This run uses the IHP SG13G2 PDK with a modified .lib file. The gates' delay, capacitance and power values were changed, so the results differ from those of the original IHP SG13G2. The other PDK files (.lef, .gds, wire RC) are unchanged.

[src/rtl/lc3b_types.sv]
// rtl/lc3b_types.sv - shared LC-3b pipeline types: control-word width and stage occupancy states
package lc3b_types;
  localparam int LC3B_CTRL_W = 44;

  typedef logic [LC3B_CTRL_W-1:0] lc3b_control_word;

  typedef enum logic [1:0] {
    EMPTY = 2'd0,
    ONE   = 2'd1,
    TWO   = 2'd2
  } pipe_state_t;
endpackage

[src/rtl/pipe_stage_entry.sv]
// rtl/pipe_stage_entry.sv - one {data, ctrl, dest, valid} holding register with load and clear
// clear wins over load; clearing zeroes ctrl/dest so an empty entry reads as a NOP, data is kept.
module pipe_stage_entry #(
  parameter int DATA_W = 64,
  parameter int CTRL_W = 44,
  parameter int DEST_W = 3
) (
  input  logic              clk,
  input  logic              reset_n,
  input  logic              load,
  input  logic              clear,
  input  logic [DATA_W-1:0] wr_data,
  input  logic [CTRL_W-1:0] wr_ctrl,
  input  logic [DEST_W-1:0] wr_dest,
  output logic [DATA_W-1:0] data,
  output logic [CTRL_W-1:0] ctrl,
  output logic [DEST_W-1:0] dest,
  output logic              valid
);
  always_ff @(posedge clk) begin
    if (!reset_n) begin
      data  <= '0;
      ctrl  <= '0;
      dest  <= '0;
      valid <= 1'b0;
    end else if (clear) begin
      ctrl  <= '0;
      dest  <= '0;
      valid <= 1'b0;
    end else if (load) begin
      data  <= wr_data;
      ctrl  <= wr_ctrl;
      dest  <= wr_dest;
      valid <= 1'b1;
    end
  end
endmodule

[src/rtl/pipe_stage_reg.sv]
// rtl/pipe_stage_reg.sv - flow-controlled pipeline stage register with flush bubble
// Defining PIPE_STAGE_SKID_EN adds a skid entry and makes in_ready registered.
module pipe_stage_reg
  import lc3b_types::*;
#(
  parameter int DATA_W = 64,
  parameter int CTRL_W = LC3B_CTRL_W,
  parameter int DEST_W = 3
) (
  input  logic              clk,
  input  logic              reset_n,
  input  logic              flush,
  input  logic              in_valid,
  output logic              in_ready,
  input  logic [DATA_W-1:0] in_data,
  input  logic [CTRL_W-1:0] in_ctrl,
  input  logic [DEST_W-1:0] in_dest,
  output logic              out_valid,
  input  logic              out_ready,
  output logic [DATA_W-1:0] out_data,
  output logic [CTRL_W-1:0] out_ctrl,
  output logic [DEST_W-1:0] out_dest
);
  pipe_state_t       state;
  logic              xfer_in;
  logic              xfer_out;
  logic              main_load;
  logic              main_clear;
  logic [DATA_W-1:0] main_wr_data;
  logic [CTRL_W-1:0] main_wr_ctrl;
  logic [DEST_W-1:0] main_wr_dest;

  assign xfer_in  = in_valid && in_ready;
  assign xfer_out = out_valid && out_ready;

`ifdef PIPE_STAGE_SKID_EN
  logic              skid_load;
  logic              skid_clear;
  logic              skid_valid;
  logic [DATA_W-1:0] skid_data;
  logic [CTRL_W-1:0] skid_ctrl;
  logic [DEST_W-1:0] skid_dest;

  // skid_valid is a flop output, so stalls never ripple combinationally upstream
  assign in_ready     = !skid_valid;
  assign skid_load    = !flush && (state == ONE) && xfer_in && !xfer_out;
  assign skid_clear   = flush || ((state == TWO) && xfer_out);
  assign main_load    = !flush && (((state == EMPTY) && xfer_in) ||
                                   ((state == ONE) && xfer_in && xfer_out) ||
                                   ((state == TWO) && xfer_out));
  assign main_wr_data = (state == TWO) ? skid_data : in_data;
  assign main_wr_ctrl = (state == TWO) ? skid_ctrl : in_ctrl;
  assign main_wr_dest = (state == TWO) ? skid_dest : in_dest;

  pipe_stage_entry #(.DATA_W(DATA_W), .CTRL_W(CTRL_W), .DEST_W(DEST_W)) u_skid (
    .clk     (clk),
    .reset_n (reset_n),
    .load    (skid_load),
    .clear   (skid_clear),
    .wr_data (in_data),
    .wr_ctrl (in_ctrl),
    .wr_dest (in_dest),
    .data    (skid_data),
    .ctrl    (skid_ctrl),
    .dest    (skid_dest),
    .valid   (skid_valid)
  );
`else
  assign in_ready     = !out_valid || out_ready;
  assign main_load    = !flush && xfer_in;
  assign main_wr_data = in_data;
  assign main_wr_ctrl = in_ctrl;
  assign main_wr_dest = in_dest;
`endif

  assign main_clear = flush || ((state == ONE) && xfer_out && !xfer_in);

  pipe_stage_entry #(.DATA_W(DATA_W), .CTRL_W(CTRL_W), .DEST_W(DEST_W)) u_main (
    .clk     (clk),
    .reset_n (reset_n),
    .load    (main_load),
    .clear   (main_clear),
    .wr_data (main_wr_data),
    .wr_ctrl (main_wr_ctrl),
    .wr_dest (main_wr_dest),
    .data    (out_data),
    .ctrl    (out_ctrl),
    .dest    (out_dest),
    .valid   (out_valid)
  );

  always_ff @(posedge clk) begin
    if (!reset_n || flush) begin
      state <= EMPTY;
    end else begin
      case (state)
        EMPTY: if (xfer_in) state <= ONE;
        ONE: begin
          if (xfer_in && !xfer_out)      state <= TWO;
          else if (xfer_out && !xfer_in) state <= EMPTY;
        end
        TWO: if (xfer_out) state <= ONE;
        default: state <= EMPTY;
      endcase
    end
  end
endmodule
[config.mk]
export PLATFORM = ihp-sg13g2
export DESIGN_NAME = pipe_stage_reg
export DESIGN_NICKNAME = d
export VERILOG_FILES = /design/src/rtl/lc3b_types.sv /design/src/rtl/pipe_stage_entry.sv /design/src/rtl/pipe_stage_reg.sv
export SDC_FILE = /design/constraint.sdc
export NUM_CORES = 1
export LEC_CHECK = 0
export ABC_AREA = 0
export BUFFER_PORTS_ARGS = -buffer_cell sg13g2_buf_4
export CAP_MARGIN = 20
export CELL_PAD_IN_SITES_DETAIL_PLACEMENT = 0
export CELL_PAD_IN_SITES_GLOBAL_PLACEMENT = 1
export CORE_MARGIN = 20
export CORE_UTILIZATION = 39
export CTS_CLUSTER_SIZE = 7
export DETAILED_ROUTE_END_ITERATION = 16
export GPL_TIMING_DRIVEN = 0
export LIB_FILES = /design/modified/sg13g2_stdcell_typ_1p20V_25C.lib
export PLACE_DENSITY_LB_ADDON = 0.1
export SYNTH_ARGS = -nofsm -noshare
export SYNTH_HDL_FRONTEND = slang
export SYNTH_HIERARCHICAL = 1
export SYNTH_SLANG_ARGS = --single-unit
[constraint.sdc]
create_clock -name clk -period 0.9 [get_ports clk]
set_input_delay 0.045 -clock clk [delete_from_list [all_inputs] [get_ports clk]]
set_output_delay 0.045 -clock clk [all_outputs]
set_load 0.005 [all_outputs]
[ihp-sg13g2_excerpts/config.mk]
# Excerpt of ihp-sg13g2/config.mk
# A value set with ?= is a default, which the design's own settings replace.
export DONT_USE_CELLS += \
sg13g2_lgcp_1 \
sg13g2_sighold \
sg13g2_slgcp_1 \
sg13g2_dfrbp_2
export CORE_MARGIN ?= 17.5
export PLACE_DENSITY ?= 0.65
export MIN_ROUTING_LAYER    ?= Metal2
export MAX_ROUTING_LAYER    ?= Metal5
[ihp-sg13g2_excerpts/tech.lef]
# Excerpt of ihp-sg13g2/lef/sg13g2_tech.lef
LAYER Metal1
  TYPE ROUTING ;
  DIRECTION HORIZONTAL ;
  PITCH 0.42 ;
  WIDTH 0.16 ;
END Metal1
LAYER Metal2
  TYPE ROUTING ;
  DIRECTION VERTICAL ;
  PITCH 0.48 ;
  WIDTH 0.20 ;
END Metal2
LAYER Metal3
  TYPE ROUTING ;
  DIRECTION HORIZONTAL ;
  PITCH 0.42 ;
  WIDTH 0.20 ;
END Metal3
LAYER Metal4
  TYPE ROUTING ;
  DIRECTION VERTICAL ;
  PITCH 0.48 ;
  WIDTH 0.20 ;
END Metal4
LAYER Metal5
  TYPE ROUTING ;
  DIRECTION HORIZONTAL ;
  PITCH 0.42 ;
  WIDTH 0.20 ;
END Metal5
# Excerpt of ihp-sg13g2/lef/sg13g2_stdcell.lef
SITE CoreSite
  CLASS CORE ;
  SIZE 0.48 BY 3.78 ;
END CoreSite
[ihp-sg13g2_excerpts/setRC.tcl]
# Excerpt of ihp-sg13g2/setRC.tcl
# kohm/um and pF/um, for estimates until the routed wires are extracted.
set_layer_rc -layer Metal2 -resistance 2.53519E-03 -capacitance 1.69121E-04
set_layer_rc -layer Metal3 -resistance 1.54329E-03 -capacitance 1.82832E-04
set_layer_rc -layer Metal4 -resistance 6.31424E-04 -capacitance 1.66454E-04
set_layer_rc -layer Metal5 -resistance 6.84051E-04 -capacitance 8.57431E-05
set_wire_rc -signal -resistance 2.07259E-03 -capacitance 1.73072E-04
set_wire_rc -clock -resistance 2.48603E-03 -capacitance 1.44812E-04
[ihp-sg13g2_excerpts/modified/cells.lib]
/* modified .lib: these are not the original PDK's values */
/* An excerpt, not the whole library; the values are the modified ones that the flow read. It holds,
   for a selection of cell families, the type with the most instances after synthesis (run 1). It
   also covers part of the worst setup path after synthesis (run 1). Some of that path's arcs have
   their delay table, with only the index points near the path's slews and loads. Where several
   tables fit an arc's edges, the slowest sets its delay; tables that set no delay on this path are
   left out. The other tables are samples, cut to their first index points. Everything else is left
   out. */
/* /design/modified/sg13g2_stdcell_typ_1p20V_25C.lib (modified) */
library (sg13g2_stdcell_typ_1p20V_25C) {
  delay_model : table_lookup;
  capacitive_load_unit (1,pf);
  leakage_power_unit : "1pW";
  time_unit : "1ns";
  voltage_unit : "1V";
  nom_voltage : 1.2;
  power_lut_template (POWER_7x7ds1) {
    variable_1 : input_transition_time;
    variable_2 : total_output_net_capacitance;
  }
  lu_table_template (TIMING_DELAY_7x7ds1) {
    variable_1 : input_net_transition;
    variable_2 : total_output_net_capacitance;
  }
  power_lut_template (passive_POWER_7x1ds1) {
    variable_1 : input_transition_time;
  }
  cell (sg13g2_a21oi_1) {
    area : 9.072;
    cell_leakage_power : 179.729;
    pin (Y) {
      direction : "output";
      function : "!((A1*A2)+B1)";
      max_capacitance : 0.3;
      timing () {
        related_pin : "A1";
        timing_sense : negative_unate;
        timing_type : combinational;
        cell_rise (TIMING_DELAY_7x7ds1) {
          index_1 ("0.0186, 0.0966, 0.174");
          index_2 ("0.001, 0.0234");
          values ( \
            "0.0300225, 0.11437", \
            "0.0464946, 0.135144", \
            "0.0555114, 0.152609" \
          );
        }
      }
    }
    pin (A1) {
      direction : "input";
      capacitance : 0.00370712;
    }
    pin (A2) {
      direction : "input";
      capacitance : 0.00375087;
    }
    pin (B1) {
      direction : "input";
      capacitance : 0.0035403;
    }
  }
  cell (sg13g2_and2_1) {
    area : 9.072;
    cell_leakage_power : 129.353;
    pin (X) {
      direction : "output";
      function : "(A*B)";
      max_capacitance : 0.3;
      timing () {
        related_pin : "A";
        timing_sense : positive_unate;
        timing_type : combinational;
        cell_rise (TIMING_DELAY_7x7ds1) {
          index_1 ("0.0186, 0.0966, 0.174");
          index_2 ("0.001, 0.0234");
          values ( \
            "0.0490601, 0.0999607", \
            "0.0728805, 0.124501", \
            "0.0885121, 0.140744" \
          );
        }
      }
      internal_power () {
        related_pin : "B";
        rise_power (POWER_7x7ds1) {
          index_1 ("0.0186, 0.0966, 0.174");
          index_2 ("0.001, 0.0234");
          values ( \
            "0.00389368, 0.00409422", \
            "0.00377083, 0.00395036", \
            "0.00374846, 0.0038981" \
          );
        }
      }
    }
    pin (A) {
      direction : "input";
      capacitance : 0.00249171;
    }
    pin (B) {
      direction : "input";
      capacitance : 0.0024854;
    }
  }
  cell (sg13g2_buf_2) {
    area : 9.072;
    cell_leakage_power : 236.008;
    pin (X) {
      direction : "output";
      function : "A";
      max_capacitance : 0.6;
    }
    pin (A) {
      direction : "input";
      capacitance : 0.00227876;
    }
  }
  cell (sg13g2_buf_8) {
    area : 23.5872;
    pin (X) {
      direction : "output";
      function : "A";
      max_capacitance : 2.4;
      timing () {
        related_pin : "A";
        timing_sense : positive_unate;
        timing_type : combinational;
        cell_rise (TIMING_DELAY_7x7ds1) {
          index_1 ("0.0186, 0.0966");
          index_2 ("0.001, 0.1872, 0.312");
          values ( \
            "0.0402267, 0.0926719, 0.124256", \
            "0.0674485, 0.12074, 0.152217" \
          );
        }
      }
    }
    pin (A) {
      direction : "input";
      capacitance : 0.00745223;
    }
  }
  cell (sg13g2_dfrbpq_1) {
    area : 48.9888;
    cell_leakage_power : 510.516;
    pin (Q) {
      direction : "output";
      function : "IQ";
      max_capacitance : 0.3;
      timing () {
        related_pin : "CLK";
        timing_sense : non_unate;
        timing_type : rising_edge;
        cell_fall (TIMING_DELAY_7x7ds1) {
          index_1 ("0.0186, 0.0966");
          index_2 ("0.001, 0.0234, 0.039");
          values ( \
            "0.0894853, 0.121288, 0.141364", \
            "0.111299, 0.143175, 0.16333" \
          );
        }
      }
    }
    pin (CLK) {
      direction : "input";
      capacitance : 0.00335131;
      internal_power () {
        rise_power (passive_POWER_7x1ds1) {
          index_1 ("0.0186, 0.0966");
          values ( \
            "0.00673855, 0.0065029" \
          );
        }
      }
    }
    pin (D) {
      direction : "input";
      capacitance : 0.00171774;
    }
    pin (RESET_B) {
      direction : "input";
      capacitance : 0.00615486;
    }
    ff (IQ,IQN) {
      clear : "RESET_B'";
      clocked_on : "CLK";
      next_state : "D";
    }
  }
  cell (sg13g2_inv_1) {
    area : 5.4432;
    cell_leakage_power : 64.2633;
    pin (Y) {
      direction : "output";
      function : "!(A)";
      max_capacitance : 0.3;
      timing () {
        related_pin : "A";
        timing_sense : negative_unate;
        timing_type : combinational;
        cell_rise (TIMING_DELAY_7x7ds1) {
          index_1 ("0.0186, 0.0966, 0.174");
          index_2 ("0.001, 0.0234");
          values ( \
            "0.0168631, 0.0696155", \
            "0.0326634, 0.104451", \
            "0.0405566, 0.132045" \
          );
        }
      }
    }
    pin (A) {
      direction : "input";
      capacitance : 0.00352696;
    }
  }
  cell (sg13g2_mux2_1) {
    area : 18.144;
    cell_leakage_power : 179.827;
    pin (X) {
      direction : "output";
      function : "(!S*A0)+(S*A1)";
      max_capacitance : 0.3;
      timing () {
        related_pin : "S";
        timing_sense : negative_unate;
        timing_type : combinational;
        when : "(A0 * !A1)";
        cell_fall (TIMING_DELAY_7x7ds1) {
          index_1 ("0.0186, 0.0966");
          index_2 ("0.001, 0.0234, 0.039");
          values ( \
            "0.112272, 0.165794, 0.195057", \
            "0.139314, 0.192778, 0.222139" \
          );
        }
      }
      internal_power () {
        related_pin : "S";
        rise_power (POWER_7x7ds1) {
          index_1 ("0.0186, 0.0966");
          index_2 ("0.001, 0.0234");
          values ( \
            "0.0084414, 0.00879535", \
            "0.00835645, 0.00869246" \
          );
        }
      }
    }
    pin (A0) {
      direction : "input";
      capacitance : 0.00305861;
    }
    pin (A1) {
      direction : "input";
      capacitance : 0.00317307;
    }
    pin (S) {
      direction : "input";
      capacitance : 0.00555534;
    }
  }
  cell (sg13g2_nand2b_1) {
    area : 9.072;
    cell_leakage_power : 138.907;
    pin (Y) {
      direction : "output";
      function : "!(!A_N*B)";
      max_capacitance : 0.3;
      timing () {
        related_pin : "B";
        timing_sense : negative_unate;
        timing_type : combinational;
        cell_rise (TIMING_DELAY_7x7ds1) {
          index_1 ("0.0186, 0.0966");
          index_2 ("0.001, 0.0234");
          values ( \
            "0.0183097, 0.063341", \
            "0.0366374, 0.0936796" \
          );
        }
      }
    }
    pin (A_N) {
      direction : "input";
      capacitance : 0.00286999;
    }
    pin (B) {
      direction : "input";
      capacitance : 0.00387247;
    }
  }
  cell (sg13g2_nor2b_1) {
    area : 9.072;
    cell_leakage_power : 117.232;
    pin (Y) {
      direction : "output";
      function : "!(A+!B_N)";
      max_capacitance : 0.3;
    }
    pin (A) {
      direction : "input";
      capacitance : 0.00266037;
    }
    pin (B_N) {
      direction : "input";
      capacitance : 0.002062;
    }
  }
  cell (sg13g2_nor2b_2) {
    area : 12.7008;
    pin (Y) {
      direction : "output";
      function : "!(A+!B_N)";
      max_capacitance : 0.6;
      timing () {
        related_pin : "B_N";
        timing_sense : positive_unate;
        timing_type : combinational;
        cell_rise (TIMING_DELAY_7x7ds1) {
          index_1 ("0.0186, 0.0966");
          index_2 ("0.001, 0.0468");
          values ( \
            "0.0628458, 0.171186", \
            "0.0932672, 0.201702" \
          );
        }
      }
    }
    pin (A) {
      direction : "input";
      capacitance : 0.0051612;
    }
    pin (B_N) {
      direction : "input";
      capacitance : 0.00243923;
    }
  }
  cell (sg13g2_o21ai_1) {
    area : 9.072;
    cell_leakage_power : 144.37;
    pin (Y) {
      direction : "output";
      function : "!((A1+A2)*B1)";
      max_capacitance : 0.3;
      timing () {
        related_pin : "A1";
        timing_sense : negative_unate;
        timing_type : combinational;
        cell_rise (TIMING_DELAY_7x7ds1) {
          index_1 ("0.0186, 0.0966, 0.174");
          index_2 ("0.001, 0.0234");
          values ( \
            "0.05481, 0.183374", \
            "0.0781856, 0.209946", \
            "0.0933849, 0.232687" \
          );
        }
      }
    }
    pin (A1) {
      direction : "input";
      capacitance : 0.00397843;
    }
    pin (A2) {
      direction : "input";
      capacitance : 0.00394191;
    }
    pin (B1) {
      direction : "input";
      capacitance : 0.00378736;
    }
  }
  cell (sg13g2_or2_2) {
    area : 10.8864;
    cell_leakage_power : 193.337;
    pin (X) {
      direction : "output";
      function : "(A+B)";
      max_capacitance : 0.6;
      timing () {
        related_pin : "A";
        timing_sense : positive_unate;
        timing_type : combinational;
        cell_rise (TIMING_DELAY_7x7ds1) {
          index_1 ("0.0186, 0.0966, 0.174");
          index_2 ("0.001, 0.0468, 0.078");
          values ( \
            "0.0392807, 0.0815303, 0.107286", \
            "0.063792, 0.106495, 0.132241", \
            "0.0805362, 0.124504, 0.150207" \
          );
        }
      }
    }
    pin (A) {
      direction : "input";
      capacitance : 0.00218592;
    }
    pin (B) {
      direction : "input";
      capacitance : 0.00203243;
    }
  }
  cell (sg13g2_tiehi) {
    area : 7.2576;
    cell_leakage_power : 55.7435;
    pin (L_HI) {
      direction : "output";
      function : "1";
    }
  }
}
(results with the modified .lib)
### Cells and area after synthesis (run 1), for the excerpt's cell types

Instances and area
* and2_1: count 130, total area 1179.4 µm²
* dfrbpq_1: count 114, total area 5584.7 µm²
* mux2_1: count 64, total area 1161.2 µm²
* a21oi_1: count 49, total area 444.5 µm²
* nand2b_1: count 49, total area 444.5 µm²
* buf_2: count 18, total area 163.3 µm²
* nor2b_1: count 5, total area 45.4 µm²
* buf_8: count 4, total area 94.3 µm²
* nor2b_2: count 2, total area 25.4 µm²
* tiehi: count 2, total area 14.5 µm²
* inv_1: count 2, total area 10.9 µm²
* or2_2: count 1, total area 10.9 µm²
* o21ai_1: count 1, total area 9.1 µm²
* other types (9): count 70, total area 789.2 µm²
* total: count 511, total area 9977.3 µm²

### Slew, load and delay along the worst setup path after synthesis (run 1)

No wires, ideal clock.

* path kind: reg-to-reg
* clock arrival at the launching flip-flop: 0.0000 ns

Arc by arc
* dfrbpq_1: timing arc CLK -> Q, transitions rise -> fall, slew at the input 0.0000 ns, load 0.0214 pF, arc delay 0.1133 ns, output arrival 0.1133 ns
* nand2b_1: timing arc B -> Y, transitions fall -> rise, slew at the input 0.0424 ns, load 0.0117 pF, arc delay 0.0471 ns, output arrival 0.1604 ns
* and2_1: timing arc A -> X, transitions rise -> rise, slew at the input 0.0455 ns, load 0.0076 pF, arc delay 0.0723 ns, output arrival 0.2326 ns
* buf_8: timing arc A -> X, transitions rise -> rise, slew at the input 0.0332 ns, load 0.0138 pF, arc delay 0.0489 ns, output arrival 0.2816 ns
* nor2b_2: timing arc B_N -> Y, transitions rise -> rise, slew at the input 0.0153 ns, load 0.0076 pF, arc delay 0.0771 ns, output arrival 0.3587 ns
* buf_8: timing arc A -> X, transitions rise -> rise, slew at the input 0.0400 ns, load 0.1129 pF, arc delay 0.0794 ns, output arrival 0.4380 ns
* buf_16: timing arc A -> X, transitions rise -> rise, slew at the input 0.0497 ns, load 0.0561 pF, arc delay 0.0590 ns, output arrival 0.4971 ns
* mux2_1: timing arc S -> X, transitions rise -> fall, slew at the input 0.0210 ns, load 0.0017 pF, arc delay 0.1148 ns, output arrival 0.6119 ns

* arrival time: 0.6119 ns
* required time: 0.8306 ns
* path slack: 0.2186 ns

(results with the modified .lib)
==> implementation parameters, run 1 <==
Parameter                              Value

Synthesis
  Warnings, synthesis ... 4
  Leading area contributor after synthesis ... dfrbpq_1
  Post-synth top flop ... dfrbpq_1
  Count of different cell masters after synthesis ... 22
  Synth top area share ... a little under three fifths
  Area contributors post-synth ... dfrbpq_1 (56%), and2_1 (12%), mux2_1 (12%)
  Number of flip-flops and latches in the synthesized netlist ... around 110
  Synthesized area ... 9977 um^2
  Top-count cell post-synth ... and2_1
  Share of synthesized area occupied by flip-flops and latches ... about 56%
  Syn_area_per_cell ... between 15 and 20 um^2
  Gate Count Post-Synth ... 511
  Most frequent cells after synthesis ... and2_1 (130), dfrbpq_1 (114), mux2_1 (64)

GRT
  Number of antenna violations at the first check in global routing ... 0
  Maximum number of pins on one net before global-route repair ... 17
  Global-route wire length before repair ... 41.22 mm
  Total overflow reported by the global router ... 0
  Number of global-route vias before repair ... about 5600
  Gr usage total ... 9.335%

Clock tree
  Source-to-sink clock delay at the later pin of the worst-skew pair ... 0.24 ns
  TritonCTS clock tree ... done
  Worst-case clock buffer depth ... 3
  CTS Sinks ... 114
  TritonCTS buffer count ... a little under 50
  CTS HTree Levels ... 5
  Buffer count from post-CTS setup fixing ... 0
  Clk pin slew, worst setup/hold paths ... ~0.02 ns
  CTS Root Buffer Type ... buf_8

Power
  Gate power share ... 10.3%
  Proportion of power drawn by the clock network ... 52.5%
  Leakage ... 672.2 nW
  Pwr dens ... about 650 nW/um^2
  Part of the total power dissipated in sequential elements ... 37.3%
  Switching power ... 0.002656 W
  Sw Ratio ... 22.71%
  Cell-internal power ... between 0.009 and 0.01 W
  Peak supply drop ... between 7 and 8 mV

Routing
  Routed via count divided by cell count ... 4.805
  Final antenna-violating net count ... 0
  DRT Metal2 WL ... around 16 mm
  Total detailed-routing wirelength ... 27.96 mm
  Total via count in the routed design ... about 5000
  Average routed wire per standard cell ... 26.28 um
  Starting DRT DRC Count ... approximately 210
  Metal3 WL ... 11.45 mm
  Total iterations of the first detailed-routing run ... 6
  DRC viols ... 0
  Detailed-routed wire length on Metal4 ... slightly below 600 um

STA
  Setup repair after global routing missed its margin ... false
  Max Freq ... 1.162 GHz
  Number of max-fanout violations in the final report ... 1
  Count of final max-slew check failures ... 0
  Setup-violating endpoint count in the final report ... 0
  Minimum clock period ... ~0.86 ns
  Smallest setup slack after layout ... 0.03949 ns
  Slew at the pin with the worst max-slew slack ... 0.1763 ns
  Clock skew after layout ... 0.003935 ns
  Share of the clock period used by the worst path after layout ... 95.61%
  Number of hold violations in the final report ... 0
  Worst rel slew slack ... between 90% and 100%

Hold path
  Hold/Removal Path Class ... input port to flop
  Worst hold path depth ... 3

Die
  Std cell rows ... a little over 40
  Number of well-tap cells placed ... 0
  Floorplan die area ... 39980 um^2
  Core outline area ... 24700 um^2
  Number of I/O pins ... 229
  Effective utilization at floorplan ... between 40% and 50%
  Horizontal die dimension ... 199.9 um
  Die Height ... between 150 and 200 um

Finish
  Antenna cells ... 0
  Area growth syn-to-layout ... 79.49%
  Share of final-layout standard cells stronger than drive strength 1 ... 31.02%
  Final layout net count ... about 1200
  Number of cells in the finished layout apart from fillers ... ~1100
  Fill cell instance count of the final layout ... between 1000 and 1500

Worst setup path
  Critical path type ... input port to flop
  Biggest fanout along the worst timing path ... 8
  Endpoint required time on the critical path ... 1.07 ns
  Setup crit end kind ... flop
  Signal arrival time at the worst endpoint ... 1.03 ns
  Worst reg2reg path depth ... 9
  Startpoint class of the critical path ... input port

Placed design
  I/O Buffers ... around 230
  Detailed Place HPWL ... 20.08 mm
  Cells after DPL ... 887
  Final weighted congestion of routability-driven global placement ... 0.5724
  Worst-case setup slack after placement ... -0.3471 ns

Run
  Max capacitance violation total ... 0

Run status
  Violations in the final reports ... max-fanout violations
  Outcome ... finished, violations left
## sequential cells by signal (all words and copies together), names as in the netlist
register / count
u_main/valid: 1
state: 2
u_main/ctrl: 44
u_main/dest: 3
u_main/data: 64
## layout by cell type, fill, tap and decap left out, types with 2 or more instances in the layout
cell,n
buf_4,238
and2_1,130
dlygate4sd3_1,114
tiehi,114
dfrbpq_1,112
mux2_1,64
a21oi_1,49
nand2_1,48
nand2b_1,48
buf_8,39
buf_1,29
buf_2,23
buf_16,22
inv_1,16
nor2b_1,5
nor4_2,2
nor2b_2,2
dfrbpq_2,2
nor2_1,2
## final cells by class
| class | count | area [um^2] | share of cell area [%] |
|---|---|---|---|
| clock buffer | 49 | 1504 | 8.399 |
| multi-input combinational | 355 | 3752 | 20.95 |
| sequential | 114 | 5588 | 31.21 |
| clock inverter | 14 | 76.20 | 0.4255 |
| tie | 114 | 827.4 | 4.620 |
| timing repair buffer | 378 | 5518 | 30.81 |
| buffer | 38 | 631.4 | 3.526 |
| inverter | 2 | 10.89 | 0.06079 |
## cell families after synthesis
logic type	after synthesis	share of synthesized area, %
AND/OR/NAND/NOR	240	21.15
flip-flops	114	55.97
multiplexers	64	11.64
AO/OA/AOI/OAI	51	4.655
buffers and inverters	40	6.438
other	2	0.1455
## critical path, stage by stage
cell and delay [ns]:
dlygate4sd3_1 0.27, buf_4 0.06, nor2b_1 0.04, and2_1 0.07, buf_8 0.05, nor2b_2 0.08
buf_8 0.06, buf_8 0.07, buf_16 0.05, buf_4 0.08, mux2_1 0.13
## stage by stage
| step | hold slack (ns) | util, % | setup TNS (ns) | power, W | cell area (um^2) |
|---|---|---|---|---|---|
| floorplan | 0.1118 | - | 0 | 0.004796 | 10790 |
| global placement | 0.1578 | 57.09 | 0 | 0.005240 | 14100 |
| detailed placement | 0.1612 | 58.15 | -13.78 | 0.005288 | 14360 |
| CTS | 0.006637 | 72.30 | 0 | 0.01173 | 17860 |
| global route | 0.01009 | 72.51 | 0 | 0.01218 | 17910 |
| finish | 0.01451 | 72.51 | 0 | 0.01170 | 17910 |
## power groups by stage
stage,Sequential [W],Clock (W),Combinational (W)
6_report,0.00436,0.00614,0.00120
5_1_grt,0.00437,0.00651,0.00130
4_1_cts,0.00436,0.00619,0.00117
3_5_place_dp,0.00438,0,0.000904
3_3_place_gp,0.00438,0,0.000862
2_1_floorplan,0.00437,0,0.000422
## layer usage
layer | vias up | global-route usage, % | part of all wire [%]
Metal1 | 2725 | - | -
Metal2 | 2298 | 24.86 | 57
Metal3 | 90 | 13.52 | 41
Metal4 | 0 | 0.2687 | 2.1
Metal5 | - | 0 | 0
## path summary, 6_finish.rpt
kind	startpoint	endpoint	slack (ns)
hold / removal	in_data[53]	u_main/data[53]	0.01
setup reg to reg	u_main/valid	u_main/data[23]	0.06
setup / recovery	flush	u_main/data[23]	0.04
hold reg to reg	u_main/ctrl[32]	u_main/ctrl[32]	0.18
## timing repair
item	in CTS	in global routing
gates resized for setup	16	11
endpoints found under the hold margin	112	0
hold buffers	114	0
gates cloned	0	0
setup endpoints to repair	70	54
Note: power is estimated with default switching activity, not from simulation.
==> inputs of run 2 (changes only) <==
- RECOVER_POWER: unset -> 100
(results with the modified .lib)
==> run 2 against run 1 <==
Effect of this change: the flow still finishes with violations (max-fanout violations); setup slack worse by 0.00057 ns; sequential power about the same; clock power is essentially flat; critical endpoint is now u_main/data[18].
==> implementation parameters, run 2 (same netlist as run 1, synthesis figures left out) <==
Parameter                              Value

Worst setup path
  Worst reg2reg path depth ... 8 (-1)
  CP max stage cell ... dlygate4sd3_1
  Setup crit end kind ... flop
  Signal arrival time at the worst endpoint ... 1.03 ns (about the same)
  Critical path type ... input port to flop
  Largest incremental delay on the critical path ... 0.27 ns (about the same)
  Startpoint class of the critical path ... input port
  Endpoint required time on the critical path ... 1.07 ns (about the same)
  Most frequent cell on the critical path ... buf_8
  Register-to-Register Setup Slack ... 0.06 ns (about the same)
  Biggest fanout along the worst timing path ... 8 (unchanged)
  Ordered list of cells on the worst path ... dlygate4sd3_1, buf_4, nor2b_1, and2_1, buf_8, nor2b_2, buf_8, buf_1, buf_2, mux2_1

Placed design
  Cells after DPL ... 887 (unchanged)
  Detailed Place HPWL ... 20.08 mm (unchanged)
  Worst-case setup slack after placement ... -0.3471 ns (unchanged)
  I/O Buffers ... 228 (unchanged)
  Final weighted congestion of routability-driven global placement ... 0.5724 (unchanged)

Hold path
  Hold/Removal Path Class ... input port to flop
  Worst hold path depth ... 3 (unchanged)

Routing
  DRT Metal2 WL ... 16.08 mm (+0.95%)
  Total via count in the routed design ... 5163 (+0.98%)
  Routed via count divided by cell count ... 4.852 (+0.98%)
  Metal3 WL ... 11.56 mm (+1.0%)
  Starting DRT DRC Count ... 218 (+4.8%)
  Detailed-routed wire length on Metal4 ... 387 um (-34%)
  DRC viols ... 0 (unchanged)
  Total iterations of the first detailed-routing run ... 4 (-2)
  Average routed wire per standard cell ... 26.35 um (+0.25%)
  Total detailed-routing wirelength ... 28.03 mm (+0.25%)
  Final antenna-violating net count ... 0 (unchanged)

STA
  Number of max-fanout violations in the final report ... 1 (unchanged)
  Post-Route Setup TNS ... 0 ns (unchanged)
  Worst rel slew slack ... 93.16% (+0.19 points)
  Max Freq ... 1.161 GHz (about the same)
  Slew at the pin with the worst max-slew slack ... 0.1714 ns (-0.004826 ns)
  Setup repair after global routing missed its margin ... false
  Smallest setup slack after layout ... 0.03893 ns (-0.0005667 ns)
  Minimum clock period ... 0.8611 ns (+0.0005667 ns)
  Setup-violating endpoint count in the final report ... 0 (unchanged)
  Share of the clock period used by the worst path after layout ... 95.67% (about the same)
  Clock skew after layout ... 0.005069 ns (+0.001134 ns)
  Count of final max-slew check failures ... 0 (unchanged)
  Number of hold violations in the final report ... 0 (unchanged)

Power
  Leakage ... 660.0 nW (-1.8%)
  Pwr dens ... 664.2 nW/um^2 (+1.7%)
  Power Total ... 0.01165 W (-0.42%)
  Peak supply drop ... 6.713 mV (-14%)

GRT
  Number of global-route vias before repair ... 5581 (unchanged)
  Gr usage total ... 9.335% (unchanged)
  Global-route wire length before repair ... 41.22 mm (unchanged)
  Total overflow reported by the global router ... 0 (unchanged)
  Maximum number of pins on one net before global-route repair ... 17 (unchanged)
  Number of antenna violations at the first check in global routing ... 0 (unchanged)

Finish
  Most common cell after layout, fill and taps aside ... and2_1
  Number of cells in the finished layout apart from fillers ... 1064 (unchanged)
  Largest registers ... u_main/data (64), u_main/ctrl (44), u_main/dest (3)
  Share of final-layout standard cells stronger than drive strength 1 ... 20.21% (-11 points)
  Commonest non-fill, non-tap cells in the layout ... and2_1 (130), buf_4 (127), dlygate4sd3_1 (114), tiehi (114), dfrbpq_1 (112)
  Final layout net count ... 1168 (unchanged)
  Area growth syn-to-layout ... 75.76%
  Number of flip-flops under the largest register name ... 64 (unchanged)
  Antenna cells ... 0 (unchanged)
  Largest Register ... u_main/data

Clock tree
  Clk pin slew, worst setup/hold paths ... 0.02 ns (about the same)
  Source-to-sink clock delay at the later pin of the worst-skew pair ... 0.24 ns (about the same)
  Worst-case clock buffer depth ... 3 (unchanged)
  CTS Sinks ... 114 (unchanged)
  CTS Root Buffer Type ... buf_8
  CTS HTree Levels ... 5 (unchanged)
  TritonCTS buffer count ... 49 (unchanged)
  TritonCTS clock tree ... done
  Buffer count from post-CTS setup fixing ... 0 (unchanged)

Run
  Max capacitance violation total ... 0 (unchanged)

Run status
  Violations in the final reports ... max-fanout violations
  Outcome ... finished, violations left

Die
  Effective utilization at floorplan ... 40.40% (unchanged)
  Number of I/O pins ... 229 (unchanged)
  Core outline area ... 24700 um^2 (unchanged)
  Std cell rows ... 41 (unchanged)
  Floorplan die area ... 39980 um^2 (unchanged)
  Die Height ... 199.9 um (unchanged)
  Horizontal die dimension ... 199.9 um (unchanged)
  Number of well-tap cells placed ... 0 (unchanged)
-- run 2: changes by cell type in the layout (fill, tap and decap cells not counted) --
cell           before  now
buf_4             238  127
dlygate4sd2_1       0   67
buf_1              29   76
buf_2              23   21
buf_16             22   21
nor4_1              0    1
nor4_2              2    1
-- run 2: path summary, 6_finish.rpt --
| check | startpoint | to |
|---|---|---|
| worst max register to register | u_main/valid | u_main/data[18] |
| worst max-delay path | flush | u_main/data[18] |
| worst min register to register | u_main/ctrl[32] | u_main/ctrl[32] |
| worst min-delay path | in_data[53] | u_main/data[53] |
-- run 2: critical path: cells and delay by family --
family / cells / cell delay [ns]
muxes: 1 / 0.15
buffers and inverters: 6 / 0.63
and+or+nand+nor: 3 / 0.19
-- run 2: per-stage QoR --
step | util (%) | cell area [um^2] | hold slack [ns]
after floorplan | - | 10790 | 0.1118
after global placement | 57.09 | 14100 | 0.1578
after detailed placement | 58.15 | 14360 | 0.1612
after CTS | 72.30 | 17860 | 0.006637
after global routing | 71.00 | 17540 | 0.01009
final | 71.00 | 17540 | 0.01858
-- run 2: where the power goes --
part	total [W]	internal (W)	switching [W]
Clock	0.00614	0.00402	0.00211
Sequential	0.00435	0.00431	0.0000441
Combinational	0.00116	0.000667	0.000491
Total	0.0116	0.00900	0.00265
-- run 2: what timing repair did --
item	4_1_cts	5_1_grt
hold buffers	114	0
hold endpoints to repair	112	0
setup endpoints to repair	70	54
gates resized for setup	16	11
gates cloned	0	0
-- run 2: final cells by class --
type,count,area (um^2)
Buffer,38,591.5
Tie cell,114,827.4
Multi-Input combinational cell,355,3741
Clock inverter,14,76.20
Fill cell,1082,7161
Timing Repair Buffer,378,5196
Inverter,2,10.89
Sequential cell,114,5588
Clock buffer,49,1504
-- run 2: per-layer routing --
metal   share of wire (%)  GRT usage [%]
Metal5                  0              0
Metal4                1.4         0.2687
Metal3                 41          13.52
Metal2                 57          24.86
==> inputs of run 3 (changes only) <==
- PLACE_DENSITY: unset -> 0.92
- PLACE_DENSITY_LB_ADDON: 0.1 -> unset
(results with the modified .lib)
==> run 3 against run 2 <==
Effect of this change: the run still ends with max-fanout violations unresolved; non-clock buffer count down 4; combinational power about the same; worst hold slack worse by 0.014 ns; global-route usage up 0.32 points; count of clock-buffer cells in the layout unchanged; flip-flop and latch count unchanged; clock power about the same; wire length up 3.5%; total power up 0.33%; first-iteration DRC count down 12%; clock skew up 0.0018 ns; utilization down 0.35 points; critical path type unchanged.
==> implementation parameters, run 3 (same netlist as run 1, synthesis figures left out) <==
Parameter                              Value

Worst setup path
  Setup crit end kind ... flop
  Startpoint class of the critical path ... input port
  Worst Path Buf+Inv ... 7 (+1)
  Critical path type ... input port to flop
  CP max stage cell ... dlygate4sd3_1
  Endpoint required time on the critical path ... 1.07 ns (about the same)
  Signal arrival time at the worst endpoint ... 1.03 ns (about the same)
  Biggest fanout along the worst timing path ... 8 (unchanged)
  Most frequent cell on the critical path ... buf_8
  Ordered list of cells on the worst path ... dlygate4sd3_1, buf_4, nor2b_1, and2_1, buf_8, nor2b_2, buf_8, buf_8, buf_16, buf_4, mux2_1
  Largest incremental delay on the critical path ... 0.28 ns (about the same)
  Cell type group with the largest total delay on the critical path ... buffers and inverters

STA
  Number of hold violations in the final report ... 0 (unchanged)
  Slew at the pin with the worst max-slew slack ... 0.1443 ns (-0.02709 ns)
  Minimum clock period ... 0.8650 ns (+0.003968 ns)
  Count of final max-slew check failures ... 0 (unchanged)
  Worst rel slew slack ... 94.24% (+1.1 points)
  Setup-violating endpoint count in the final report ... 0 (unchanged)
  Max Freq ... 1.156 GHz (-0.46%)
  Setup repair after global routing missed its margin ... true
  Clock skew after layout ... 0.006908 ns (+0.001839 ns)
  Number of max-fanout violations in the final report ... 1 (unchanged)
  Share of the clock period used by the worst path after layout ... 96.12% (+0.44 points)
  Worst slack on hold paths ... 0.004164 ns (-0.01442 ns)

GRT
  Routing usage on Metal3 ... 14.46% (+0.94 points)
  Number of antenna violations at the first check in global routing ... 0 (unchanged)
  Metal4 Use GR ... 0.1343% (-0.13 points)
  Global-route wire length before repair ... 42.19 mm (+2.4%)
  Number of global-route vias before repair ... 5454 (-2.3%)
  Maximum number of pins on one net before global-route repair ... 17 (unchanged)
  Layer with the highest usage ... Metal2
  Gr usage total ... 9.655% (+0.32 points)
  Total overflow reported by the global router ... 0 (unchanged)
  Grt Metal2 use ... 25.24% (+0.38 points)

Finish
  Antenna cells ... 0 (unchanged)
  Share of the core filled with cells ... 70.66% (-0.35 points)
  Most common cell after layout, fill and taps aside ... and2_1
  Final layout net count ... 1164 (-0.34%)
  Area of the multi-input gates ... 3736 um^2 (-0.15%)
  Area growth syn-to-layout ... 74.90%
  Storage element area ... 5587 um^2 (about the same)
  Fill cell instance count of the final layout ... 1112 (+2.8%)
  Number of cells in the finished layout apart from fillers ... 1060 (-0.38%)
  Largest Register ... u_main/data
  Commonest non-fill, non-tap cells in the layout ... and2_1 (130), buf_4 (122), tiehi (114), dfrbpq_1 (113), dlygate4sd3_1 (110)
  Number of flip-flops under the largest register name ... 64 (unchanged)
  Post-Layout Inst Area ... 17450 um^2 (-0.49%)
  Share of final-layout standard cells stronger than drive strength 1 ... 20.47% (+0.26 points)
  Largest registers ... u_main/data (64), u_main/ctrl (44), u_main/dest (3)

Die
  Number of well-tap cells placed ... 0 (unchanged)
  Effective utilization at floorplan ... 40.40% (unchanged)
  Horizontal die dimension ... 199.9 um (unchanged)
  Std cell rows ... 41 (unchanged)
  Floorplan die area ... 39980 um^2 (unchanged)
  Number of I/O pins ... 229 (unchanged)
  Die Height ... 199.9 um (unchanged)
  Core outline area ... 24700 um^2 (unchanged)

Power
  Pwr dens ... 669.7 nW/um^2 (+0.82%)
  Proportion of power drawn by the clock network ... 52.8% (about the same)
  Cell-internal power ... 0.008997 W (about the same)
  Peak supply drop ... 14.95 mV (+120%)
  Sw Ratio ... 23.01% (+0.28 points)
  Leakage ... 660.2 nW (about the same)
  Part of the total power dissipated in sequential elements ... 37.3% (about the same)
  Gate power share ... 10.0% (about the same)
  Power Total ... 0.01169 W (+0.33%)
  Switching power ... 0.002689 W (+1.6%)

Routing
  Routed via count divided by cell count ... 4.843 (-0.19%)
  Total iterations of the first detailed-routing run ... 4 (unchanged)
  Starting DRT DRC Count ... 192 (-12%)
  Average routed wire per standard cell ... 27.38 um (+3.9%)
  Total detailed-routing wirelength ... 29.03 mm (+3.5%)
  Total via count in the routed design ... 5134 (-0.56%)
  DRC viols ... 0 (unchanged)
  Final antenna-violating net count ... 0 (unchanged)

Hold path
  Hold/Removal Path Class ... input port to flop

Placed design
  Final weighted congestion of routability-driven global placement ... 0.5847 (+2.1%)
  Detailed Place HPWL ... 20.08 mm (about the same)
  Cell area after placement ... 14360 um^2 (unchanged)
  I/O Buffers ... 228 (unchanged)
  Cells after DPL ... 887 (unchanged)

Clock tree
  CTS Sinks ... 114 (unchanged)
  Worst-case clock buffer depth ... 3 (unchanged)
  Source-to-sink clock delay at the later pin of the worst-skew pair ... 0.24 ns (about the same)
  CTS Root Buffer Type ... buf_8
  Clk pin slew, worst setup/hold paths ... 0.02 ns (about the same)
  TritonCTS buffer count ... 49 (unchanged)
  CTS HTree Levels ... 5 (unchanged)
  TritonCTS clock tree ... done

Run status
  Violations in the final reports ... max-fanout violations
  Outcome ... finished, violations left

Run
  Max capacitance violation total ... 0 (unchanged)
-- run 3: cell types whose count changed in the layout (fill, tap and decap cells not counted) --
cell and change:
buf_2 +6, dfrbpq_2 -1, dlygate4sd2_1 -8, buf_1 +4, buf_8 +2, dlygate4sd3_1 -4, nand2b_2 -1, buf_16 +1
nand2b_1 +1, dfrbpq_1 +1, buf_4 -5
-- run 3: path summary, 6_finish.rpt --
check	startpoint	endpoint	slack [ns]	depth (start not counted)
setup / recovery	flush	u_main/data[8]	0.03	11
hold / removal	in_valid	state[0]	0.004	4
setup reg to reg	state[0]	u_main/ctrl[25]	0.03	9
hold reg to reg	u_main/ctrl[17]	u_main/ctrl[17]	0.18	2
-- run 3: timing repair --
| item | CTS | global route |
|---|---|---|
| setup buffers | 0 | 0 |
| hold buffers | 109 | 1 |
| resized for setup | 17 | 9 |
| setup endpoints to repair | 85 | 65 |
| endpoints found under the hold margin | 109 | 1 |
-- run 3: metrics by stage --
step | worst slack (ns) | TNS (ns)
finish | 0.03496 | 0
global route | -0.02359 | -0.3047
CTS | 0.003752 | 0
detailed placement | -0.3298 | -12.61
global placement | 0.1490 | 0
floorplan | 0.2186 | 0
-- run 3: per-layer routing --
layer	wire length, um	up-vias
Metal3	12490	71
Metal2	15890	2343
Metal4	637	0
Metal5	0	-
Metal1	-	2720
-- run 3: layout make-up --
cell class	count	share of cell area, %
Buffer	38	3.608
Tie cell	114	4.741
Timing Repair Buffer	374	29.11
Sequential cell	114	32.01
Clock buffer	49	8.619
Clock inverter	14	0.4367
Multi-Input combinational cell	355	21.41
Inverter	2	0.06238
-- run 3: worst register-to-register path, stage by stage (launching register included) --
cell and delay [ns]:
dfrbpq_1 0.13, inv_1 0.05, nor4_2 0.11, or2_1 0.06, nand2b_1 0.07, buf_4 0.08
buf_2 0.09, buf_4 0.08, buf_2 0.10, a21oi_1 0.04
-- run 3: power groups by stage --
| stage | Clock, W | Combinational (W) | Sequential, W |
|---|---|---|---|
| floorplan | 0 | 0.000422 | 0.00437 |
| global placement | 0 | 0.000867 | 0.00438 |
| detailed placement | 0 | 0.000906 | 0.00438 |
| CTS | 0.00619 | 0.00117 | 0.00436 |
| global route | 0.00652 | 0.00126 | 0.00437 |
| finish | 0.00617 | 0.00117 | 0.00436 |
